===== src/rtl/id_counter_dco.sv =====
// id_counter_dco: increment/decrement DCO for the PLL feedback path.
// Applies loop-filter carry/borrow to a half-rate pulse train, divides to a square wave.
//
// Ports:
//   clk_i      system clock, rising edge
//   reset_i    asynchronous active-high reset
//   carry_i    advance request (loop filter max trigger)
//   borrow_i   retard request (loop filter min trigger)
//   idPulse_o  corrected pulse train, nominal clk/2
//   divClk_o   idPulse_o divided by DIVIDE, 50% duty in pulse units
//   advanced_o strobe: advance applied at previous edge
//   retarded_o strobe: retard applied at previous edge
module id_counter_dco #(
  parameter int DIVIDE    = 8,
  parameter int CNT_WIDTH = $clog2(DIVIDE)
) (
  input  logic clk_i,
  input  logic reset_i,
  input  logic carry_i,
  input  logic borrow_i,
  output logic idPulse_o,
  output logic divClk_o,
  output logic advanced_o,
  output logic retarded_o
);

  localparam logic [CNT_WIDTH-1:0] CNT_MAX  = CNT_WIDTH'(DIVIDE - 1);
  localparam logic [CNT_WIDTH-1:0] CNT_HALF = CNT_WIDTH'(DIVIDE / 2);

  logic                 t_q, t_d;
  logic                 pend_c_q, pend_c_d;
  logic                 pend_b_q, pend_b_d;
  logic [CNT_WIDTH-1:0] cnt_q, cnt_d;
  logic                 div_q, div_d;
  logic                 adv_q, adv_d;
  logic                 ret_q, ret_d;

  logic c_req;
  logic b_req;

  assign c_req = pend_c_q | carry_i;
  assign b_req = pend_b_q | borrow_i;

  // Pulse-train correction; order of the branches is the priority.
  always_comb begin
    t_d      = ~t_q;
    pend_c_d = pend_c_q;
    pend_b_d = pend_b_q;
    adv_d    = 1'b0;
    ret_d    = 1'b0;
    if (c_req && b_req) begin
      // Opposite requests cancel; the train runs on undisturbed.
      pend_c_d = 1'b0;
      pend_b_d = 1'b0;
    end else if (c_req && t_q) begin
      // Hold high one extra cycle: period shortens to 1 cycle.
      t_d      = 1'b1;
      pend_c_d = 1'b0;
      adv_d    = 1'b1;
    end else if (b_req && !t_q) begin
      // Hold low one extra cycle: period lengthens to 3 cycles.
      t_d      = 1'b0;
      pend_b_d = 1'b0;
      ret_d    = 1'b1;
    end else begin
      // Wrong phase: park the request for the next edge.
      pend_c_d = c_req;
      pend_b_d = b_req;
    end
  end

  // Divider counts pulses using the pre-edge pulse level.
  always_comb begin
    cnt_d = cnt_q;
    if (t_q) begin
      cnt_d = (cnt_q == CNT_MAX) ? '0 : cnt_q + CNT_WIDTH'(1);
    end
    div_d = (cnt_d >= CNT_HALF);
  end

  always_ff @(posedge clk_i or posedge reset_i) begin
    if (reset_i) begin
      t_q      <= 1'b0;
      pend_c_q <= 1'b0;
      pend_b_q <= 1'b0;
      cnt_q    <= '0;
      div_q    <= 1'b0;
      adv_q    <= 1'b0;
      ret_q    <= 1'b0;
    end else begin
      t_q      <= t_d;
      pend_c_q <= pend_c_d;
      pend_b_q <= pend_b_d;
      cnt_q    <= cnt_d;
      div_q    <= div_d;
      adv_q    <= adv_d;
      ret_q    <= ret_d;
    end
  end

  assign idPulse_o  = t_q;
  assign divClk_o   = div_q;
  assign advanced_o = adv_q;
  assign retarded_o = ret_q;

endmodule


===== config.mk =====
export PLATFORM = asap7
export DESIGN_NAME = id_counter_dco
export DESIGN_NICKNAME = d
export VERILOG_FILES = /design/src/rtl/id_counter_dco.sv
export SDC_FILE = /design/constraint.sdc
export NUM_CORES = 1
export LEC_CHECK = 0
export ABC_AREA = 1
export BUFFER_PORTS_ARGS = -buffer_cell BUFx3_ASAP7_75t_R
export CAP_MARGIN = 10
export CORE_AREA = 1 1 5.1 5.3
export CORNER = TC
export CTS_CLUSTER_SIZE = 40
export DETAILED_ROUTE_END_ITERATION = 8
export DIE_AREA = 0 0 6.1 6.3
export MAX_ROUTING_LAYER = M5
export SYNTH_ARGS = -nofsm -noshare
export SYNTH_HDL_FRONTEND = slang
export SYNTH_SLANG_ARGS = --single-unit

===== constraint.sdc =====
# times in ps, capacitances in fF
create_clock -name clk_i -period 330 [get_ports clk_i]
set_input_delay 66 -clock clk_i [delete_from_list [all_inputs] [get_ports clk_i]]
set_output_delay 66 -clock clk_i [all_outputs]
set_load 5 [all_outputs]

==> results.yml, run 1 <==
critical_path:
  rr_worst_depth: 2
  cp-end-kind: "primary output"
  critical_path_arrival_ps: 187
  worst_r2r_endpoint: "pend_b_q"
  reg2reg_setup_slack_ps: 148
  critical_path.startpoint: "idPulse_o"
  worstPathMaxFanout: 5
  crit_cells: 2
  critPathRequiredTime_ps: 264
  cp-start-kind: "flop"
  cpLargestDelayFamily: "flip-flops"
  crit_path_cell_trace: "INVx8, BUFx3"
  critPathBufInv: 2
  worst_path_max_delay_cell: "DFFASRHQNx1"
  path_class: "flop to primary output"
  endpoint: "idPulse_o"
  regToRegStartpoint: "idPulse_o"
  cpPeakStageDelay_ps: 103
pwr:
  cellLeakagePower_uw: 0.00434
  vdd.ir_drop.worst_v: 0.00314
  power.density_cell_area_nw_per_um2: 13400
drt:
  drt_pass1_iterations: 2
  route.detailed.wl_per_inst_um: 0.795
  drt-total-wl_um: 66
  via_per_inst: 3.58
  detail_route.iter0.violations: 6
  detail_route.drc_violations: 0
  final_antenna_net_count: 0
  vias: 297
clocking:
  cts_hold_buffers: 0
  cts_resized: 0
  numCtsBuffers: 3
  tritoncts_num_sinks: 8
  max-clock-path-buffers: 2
  postCtsSetupBuffers: 0
  cts-root-buf: "BUFx2"
  htree_num_levels: 1
  reg_clk_slew_reported_paths_ps: 15
  worst_skew_pair.late_latency_ps: 37
  cts_tree: "done"
finish:
  syn_to_final_growth_pct: 29.0
  antennaDiodeCount: 0
  multi_input_comb_area_um2: 2.08
  end_of_flow_core_utilization_pct: 47.5
  fin_cells: 83
  sequential_cell_area_um2: 3.03
  layout_fillers: 106
  most_used_cells_in_the_layout_excluding_fill_and_tap_cells: "INVx1 (8), DFFASRHQNx1 (8), TIEHIx1 (8), BUFx3 (7)"
  drive_gt1_share_pct: 37.7
  final_nets: 59
timing:
  unrepaired_setup_endpoints_after_global_routing: "false"
  finalHoldWorstSlack_ps: 38.8
  setup_viol: 0
  max_slew_margin_pct: 65.6
  maxSlewViolCount: 0
  finalCritPeriodShare_pct: 76.8
  finalClockSkew_ps: 1.86
  period_minus_slack_ps: 253
  worst_slack_ps: 76.6
  worst_pin_slew_ps: 110
  maximum_achievable_frequency_mhz: 3950
  setup_tns_after_final_layout_ps: 0
  final_hold_viol_count: 0
die:
  floorplan.die.width_um: 6.10
  design.core.area_um2: 16.4
  floorplan.die_area_um2: 38.4
  fp.dieH_um: 6.30
  ios: 8
  fp-row-count: 15
  floorplan.initialDensity_pct: 36.8
synth:
  synth_seq_area_share_pct: 50.2
  yosysWarningCount: 1
  synth.top_cell.area_share_pct: 50.2
  yosys.cell_types.count: 18
  postSynthRegisterBits: 8
  post_synth_inst_count: 37
  post_synth.cell_area_avg_um2: 0.163
  post_synth_main_area_contributors: "DFFASRHQNx1 (50%), NAND2x2 (7.2%), INVx1 (5.8%)"
  syn-cell-area_um2: 6.04
  synthDominantAreaCellType: "DFFASRHQNx1"
run_status:
  run_status: "completed"
placement:
  global_placer_s_final_weighted_congestion: 0.519
  portBuffers: 7
  hpwl_dp_um: 55.3
  pre_cts_slack_ps: 118
  dp.cells: 80
min_path:
  min_path_type: "primary input to async pin"
job:
  max_cap_violations: 0
grt:
  grt_overflow_total: 0
  gr-usage-all-layers_pct: 3.69
  grt_max_degree: 9
  first_global_vias: 284
  global_route_wire_length_before_repair_um: 117
==> report_power, final <==
group / internal [µW] / leakage [µW] / switching [µW]
clock: 9.27 / 0.000205 / 8.94
combinational: 18.1 / 0.00282 / 23.9
sequential: 34.7 / 0.00132 / 9.47
==> worst register-to-register path: stages, from the launching register on <==
cell and delay, ps:
DFFASRHQNx1 103, AOI21x1 35, AND2x2 27
==> flip-flops by register name (all words and copies together), names as in the netlist <==
| register | count |
|---|---|
| pend_c_q | 1 |
| idPulse_o | 1 |
| pend_b_q | 1 |
| cnt_q | 2 |
| retarded_o | 1 |
| advanced_o | 1 |
| divClk_o | 1 |
==> stage by stage <==
stage	area, µm²	power [µW]
finish	7.79	104
global route	7.79	109
CTS	7.79	106
detailed placement	7.57	87.1
global placement	7.57	87.3
floorplan	6.34	82.6
==> logic make-up after synthesis <==
| logic type | after synthesis | synth area share, % |
|---|---|---|
| buf+inv | 12 | 14.5 |
| simple gates | 11 | 23.2 |
| flops | 8 | 50.2 |
| compound gates | 3 | 5.80 |
| xor+xnor | 2 | 5.56 |
| other cells | 1 | 0.725 |
==> area by class of cell <==
| type | instances | share of cell area [%] |
|---|---|---|
| clock buffers | 3 | 2.81 |
| well taps | 30 | 11.2 |
| inverters | 11 | 7.87 |
| repair buffers | 7 | 7.87 |
| flip-flops and latches | 8 | 39.0 |
| multi-input cells | 16 | 26.8 |
| tie cells | 8 | 4.49 |
==> synthesized netlist by cell type <==
library cell	count
AND2x2	1
AND3x1	1
AOI21x1	2
BUFx12f	1
DFFASRHQNx1	8
INVx1	8
INVx2	2
INVx8	1
NAND2x1	1
NAND2x2	3
NAND3x1	1
NOR2x1	1
NOR2x2	2
NOR3x1	1
OAI21x1	1
TIEHIx1	1
XOR2x1	1
XOR2x2	1
==> per-layer routing <==
metal	up-vias	track usage, %	routed length (µm)
M1	126	-	-
M5	0	3.05	4
M4	7	1.83	9
M3	17	4.56	30
M7	-	-	0
M6	0	-	0
M2	147	4.89	22
==> worst min-delay path by stage <==
stage                       endpoint  slack [ps]  cells after the start
after CTS                   divClk_o          38                      2
after global routing        divClk_o          38                      2
final                       divClk_o          39                      2
after detailed placement    divClk_o          73                      2
after floorplan           advanced_o          62                      1
after global placement      divClk_o          73                      2
Power figures use the tool's default switching activity.
==> inputs of run 2 (changes only) <==
==> constraint.sdc (replaced) <==
# times in ps, capacitances in fF
create_clock -name clk_i -period 250 [get_ports clk_i]
set_input_delay 50 -clock clk_i [delete_from_list [all_inputs] [get_ports clk_i]]
set_output_delay 50 -clock clk_i [all_outputs]
set_load 5 [all_outputs]
==> run 2 against run 1 <==
  * Sequential cell count unchanged
  * Via count down 1.3%
  * Utilization unchanged
  * Largest power group unchanged
  * Sequential power up 32%
  * Largest cell class unchanged
  * Critical path type unchanged
  * Combinational power up 32%
  * Global-route usage unchanged
  * Cell area unchanged
  * Non-clock buffer count unchanged
==> results.yml, run 2 (same netlist as run 1, synthesis figures left out) <==
run_status:
  run_status: "completed"
drt:
  wl_m2_um: 21
  vias: 293
  detail_route.iter0.violations: 6
  route.detailed.wl_per_inst_um: 0.795
  dr_wl_m4_um: 9
  wl_m3_um: 29
  drt-total-wl_um: 66
  detail_route.drc_violations: 0
  via_per_inst: 3.53
  drt_pass1_iterations: 2
  final_antenna_net_count: 0
die:
  floorplan.die.width_um: 6.10
  design.core.area_um2: 16.4
  fp-row-count: 15
  ios: 8
  floorplan.die_area_um2: 38.4
  fp.dieH_um: 6.30
  floorplan.initialDensity_pct: 36.8
timing:
  finalCritPeriodShare_pct: 94.9
  maximum_achievable_frequency_mhz: 4220
  period_minus_slack_ps: 237
  max_slew_margin_pct: 65.6
  unrepaired_setup_endpoints_after_global_routing: "false"
  worst_slack_ps: 12.8
  finalClockSkew_ps: 1.85
  worst_pin_slew_ps: 110
  maxSlewViolCount: 0
  final_hold_viol_count: 0
  setup_tns_after_final_layout_ps: 0
  setup_viol: 0
placement:
  portBuffers: 7
  pre_cts_slack_ps: 54.2
  dp.cells: 80
  global_placer_s_final_weighted_congestion: 0.519
  hpwl_dp_um: 55.4
finish:
  syn_to_final_growth_pct: 29.0
  fin_cells: 83
  antennaDiodeCount: 0
  final_nets: 59
  drive_gt1_share_pct: 37.7
  number_of_flip_flops_under_the_largest_register_name: 2
  largest_register: "cnt_q"
  most_used_cells_in_the_layout_excluding_fill_and_tap_cells: "INVx1 (8), DFFASRHQNx1 (8), TIEHIx1 (8), BUFx3 (7)"
clocking:
  htree_num_levels: 1
  cts_tree: "done"
  tritoncts_num_sinks: 8
  worst_skew_pair.late_latency_ps: 37
  reg_clk_slew_reported_paths_ps: 15
  cts-root-buf: "BUFx2"
  cts_resized: 0
  cts_hold_buffers: 0
  postCtsSetupBuffers: 0
  max-clock-path-buffers: 2
  numCtsBuffers: 3
critical_path:
  crit_path_cell_trace: "INVx8, BUFx3"
  path_class: "flop to primary output"
  critical_path_arrival_ps: 187
  worst_path_max_delay_cell: "DFFASRHQNx1"
  cp-end-kind: "primary output"
  critPathRequiredTime_ps: 200
  cpPeakStageDelay_ps: 103
  cp-start-kind: "flop"
  worstPathMaxFanout: 5
pwr:
  cellLeakagePower_uw: 0.00434
  vdd.ir_drop.worst_v: 0.00415
  fin_total_pwr_uw: 138
  power.density_cell_area_nw_per_um2: 17700
grt:
  gr-usage-all-layers_pct: 3.69
  first_global_vias: 284
  grt_overflow_total: 0
  grt_max_degree: 9
  global_route_wire_length_before_repair_um: 117
min_path:
  min_path_type: "primary input to async pin"
job:
  max_cap_violations: 0
## run 2: cell counts in the layout (fill, tap and decap cells not counted)
No cell type changed its count.
## run 2: power by group
group          switching, µW  total, µW  internal, µW
Sequential              12.5       58.3          45.8
Combinational           31.5       55.3          23.9
Clock                   11.8       24.0          12.2
## run 2: area by class of cell
class / instances / area [µm²]
Timing Repair Buffer: 7 / 0.612
Inverter: 11 / 0.612
Multi-Input combinational cell: 16 / 2.08
Tie cell: 8 / 0.350
Sequential cell: 8 / 3.03
Fill cell: 106 / 8.62
Clock buffer: 3 / 0.219
Tap cell: 30 / 0.875
## run 2: worst paths after layout
| path | start | end | slack (ps) | cells after the start |
|---|---|---|---|---|
| setup reg to reg | idPulse_o | pend_b_q | 68 | 2 |
| setup / recovery | idPulse_o | idPulse_o | 13 | 2 |
| hold reg to reg | pend_b_q | idPulse_o | 71 | 2 |
| max in group asynchronous | reset_i | pend_b_q | 210 | 2 |
| hold / removal | reset_i | divClk_o | 23 | 2 |
| min in group clk_i | borrow_i | retarded_o | 40 | 3 |
## run 2: stage by stage
step	hold WS [ps]	util (%)	area (µm²)
floorplan	45.6	-	6.34
global placement	65.3	46.1	7.57
detailed placement	65.0	46.1	7.57
CTS	22.0	47.5	7.79
global route	21.6	47.5	7.79
finish	22.8	47.5	7.79
## run 2: worst max-delay path: cells and delay by family, from the launching register on
| family | cells | cell delay (ps) |
|---|---|---|
| flops | 1 | 103 |
| buf+inv | 2 | 47 |
## run 2: routing by layer
layer / vias to the layer above / track usage (%) / part of all wire, %
M1: 126 / - / -
M4: 7 / 1.83 / 14
M2: 143 / 4.89 / 32
M6: 0 / - / 0
M7: - / - / 0
M5: 0 / 3.05 / 7.6
M3: 17 / 4.56 / 44
==> inputs of run 3 (changes only) <==
--- a/config.mk
+++ b/config.mk
@@ -8,12 +8,15 @@
 export ABC_AREA = 1
 export BUFFER_PORTS_ARGS = -buffer_cell BUFx3_ASAP7_75t_R
 export CAP_MARGIN = 10
-export CORE_AREA = 1 1 5.1 5.3
+export CELL_PAD_IN_SITES_DETAIL_PLACEMENT = 1
+export CELL_PAD_IN_SITES_GLOBAL_PLACEMENT = 2
+export CORE_MARGIN = 1
+export CORE_UTILIZATION = 36
 export CORNER = TC
 export CTS_CLUSTER_SIZE = 40
 export DETAILED_ROUTE_END_ITERATION = 8
-export DIE_AREA = 0 0 6.1 6.3
 export MAX_ROUTING_LAYER = M5
+export PLACE_DENSITY_LB_ADDON = 0.1
 export SYNTH_ARGS = -nofsm -noshare
 export SYNTH_HDL_FRONTEND = slang
 export SYNTH_SLANG_ARGS = --single-unit
==> run 3 against run 2 <==
  * Clock power is essentially flat
  * First-iteration DRC count fell by 17%
  * Critical path type unchanged
  * Fmax fell by 0.53%
  * Via count is 7.2% higher
  * Largest cell class unchanged
  * Utilization increased by 3.0 points
  * Highest routed layer unchanged
==> results.yml, run 3 (same netlist as run 1, synthesis figures left out) <==
critical_path:
  reg2reg_setup_slack_ps: 67
  cp-start-kind: "flop"
  critPathRequiredTime_ps: 200
  critical_path_arrival_ps: 188
  cp-end-kind: "primary output"
  path_class: "flop to primary output"
  worstPathMaxFanout: 5
job:
  max_cap_violations: 0
finish:
  syn_to_final_growth_pct: 28.0
  antennaDiodeCount: 0
  finalInstanceArea_um2: 7.73
  end_of_flow_core_utilization_pct: 50.5
  drive_gt1_share_pct: 37.7
  sequential_cell_area_um2: 3.03
  multi_input_comb_area_um2: 2.08
  largest_register: "cnt_q"
  final_nets: 59
  number_of_flip_flops_under_the_largest_register_name: 2
  layout_fillers: 109
  most_used_cells_in_the_layout_excluding_fill_and_tap_cells: "INVx1 (8), DFFASRHQNx1 (8), TIEHIx1 (8), BUFx3 (7)"
clocking:
  htree_num_levels: 1
  cts_tree: "done"
  cts-root-buf: "BUFx2"
  cts_hold_buffers: 0
  max-clock-path-buffers: 2
  reg_clk_slew_reported_paths_ps: 15
  tritoncts_num_sinks: 8
  numCtsBuffers: 3
  worst_skew_pair.late_latency_ps: 37
  cts_resized: 0
  postCtsSetupBuffers: 0
drt:
  route.detailed.wl_per_inst_um: 0.938
  final_antenna_net_count: 0
  wl_m2_um: 25
  detail_route.iter0.violations: 5
  wl_m3_um: 40
  drt_pass1_iterations: 2
  via_per_inst: 3.88
  dr_wl_m4_um: 6
  drt-total-wl_um: 76
  vias: 314
  top_layer: "M5"
  detail_route.drc_violations: 0
timing:
  setup_tns_after_final_layout_ps: 0
  finalCritPeriodShare_pct: 95.4
  setup_viol: 0
  maximum_achievable_frequency_mhz: 4190
  maxSlewViolCount: 0
  max_slew_margin_pct: 65.0
  period_minus_slack_ps: 238
  final_hold_viol_count: 0
  unrepaired_setup_endpoints_after_global_routing: "false"
  finalClockSkew_ps: 1.95
  worst_pin_slew_ps: 112
die:
  floorplan.die_area_um2: 37.1
  ios: 8
  fp-row-count: 14
  floorplan.initialDensity_pct: 39.4
  design.core.area_um2: 15.3
  floorplan.die.width_um: 6.09
  fp.dieH_um: 6.09
pwr:
  fin_total_pwr_uw: 139
  power.density_cell_area_nw_per_um2: 18000
  cellLeakagePower_uw: 0.00434
  vdd.ir_drop.worst_v: 0.00374
placement:
  portBuffers: 7
  global_placer_s_final_weighted_congestion: 0.502
  hpwl_dp_um: 69.2
  placement.cell_area_um2: 7.51
grt:
  grt_overflow_total: 0
  gr-usage-all-layers_pct: 4.04
  global_route_wire_length_before_repair_um: 131
  first_global_vias: 339
  grt_max_degree: 9
run_status:
  run_status: "completed"
min_path:
  min_path_type: "primary input to async pin"
-- run 3: cell counts in the layout (fill, tap and decap cells not counted) --
No cell type changed its count.
-- run 3: per-layer routing --
layer | track usage (%) | up-vias
M7 | - | -
M6 | - | 0
M5 | 2.18 | 0
M4 | 1.77 | 4
M3 | 6.26 | 12
M2 | 5.11 | 172
M1 | - | 126
-- run 3: cell type report --
cell class / instances / area share, %
clock buffers: 3 / 2.83
inverters: 11 / 7.92
multi-input cells: 16 / 27.0
flip-flops and latches: 8 / 39.2
well taps: 28 / 10.6
tie cells: 8 / 4.53
repair buffers: 7 / 7.92
-- run 3: worst max-delay path: stages (launching register included) --
cell and delay, ps:
DFFASRHQNx1 103, INVx8 20, BUFx3 27
-- run 3: stage by stage --
| step | instances | hold slack [ps] | worst slack [ps] |
|---|---|---|---|
| floorplan | 44 | 45.6 | 96.8 |
| global placement | 78 | 64.5 | 54.8 |
| detailed placement | 78 | 65.3 | 52.4 |
| CTS | 81 | 23.6 | 9.96 |
| global route | 81 | 23.4 | 5.78 |
| finish | 81 | 23.4 | 11.5 |
-- run 3: final timing paths --
check,start,endpoint,cells after the start
max in group asynchronous,reset_i,pend_c_q,2
min in group clk_i,borrow_i,retarded_o,3
hold / removal,reset_i,cnt_q[1],2
hold reg to reg,pend_b_q,idPulse_o,2
setup / recovery,idPulse_o,idPulse_o,2
setup reg to reg,idPulse_o,pend_b_q,2
-- run 3: power breakdown --
group / internal (µW) / total [µW] / switching, µW
logic: 23.9 / 56.2 / 32.3
clock network: 12.2 / 24.0 / 11.8
registers: 45.8 / 58.7 / 12.9
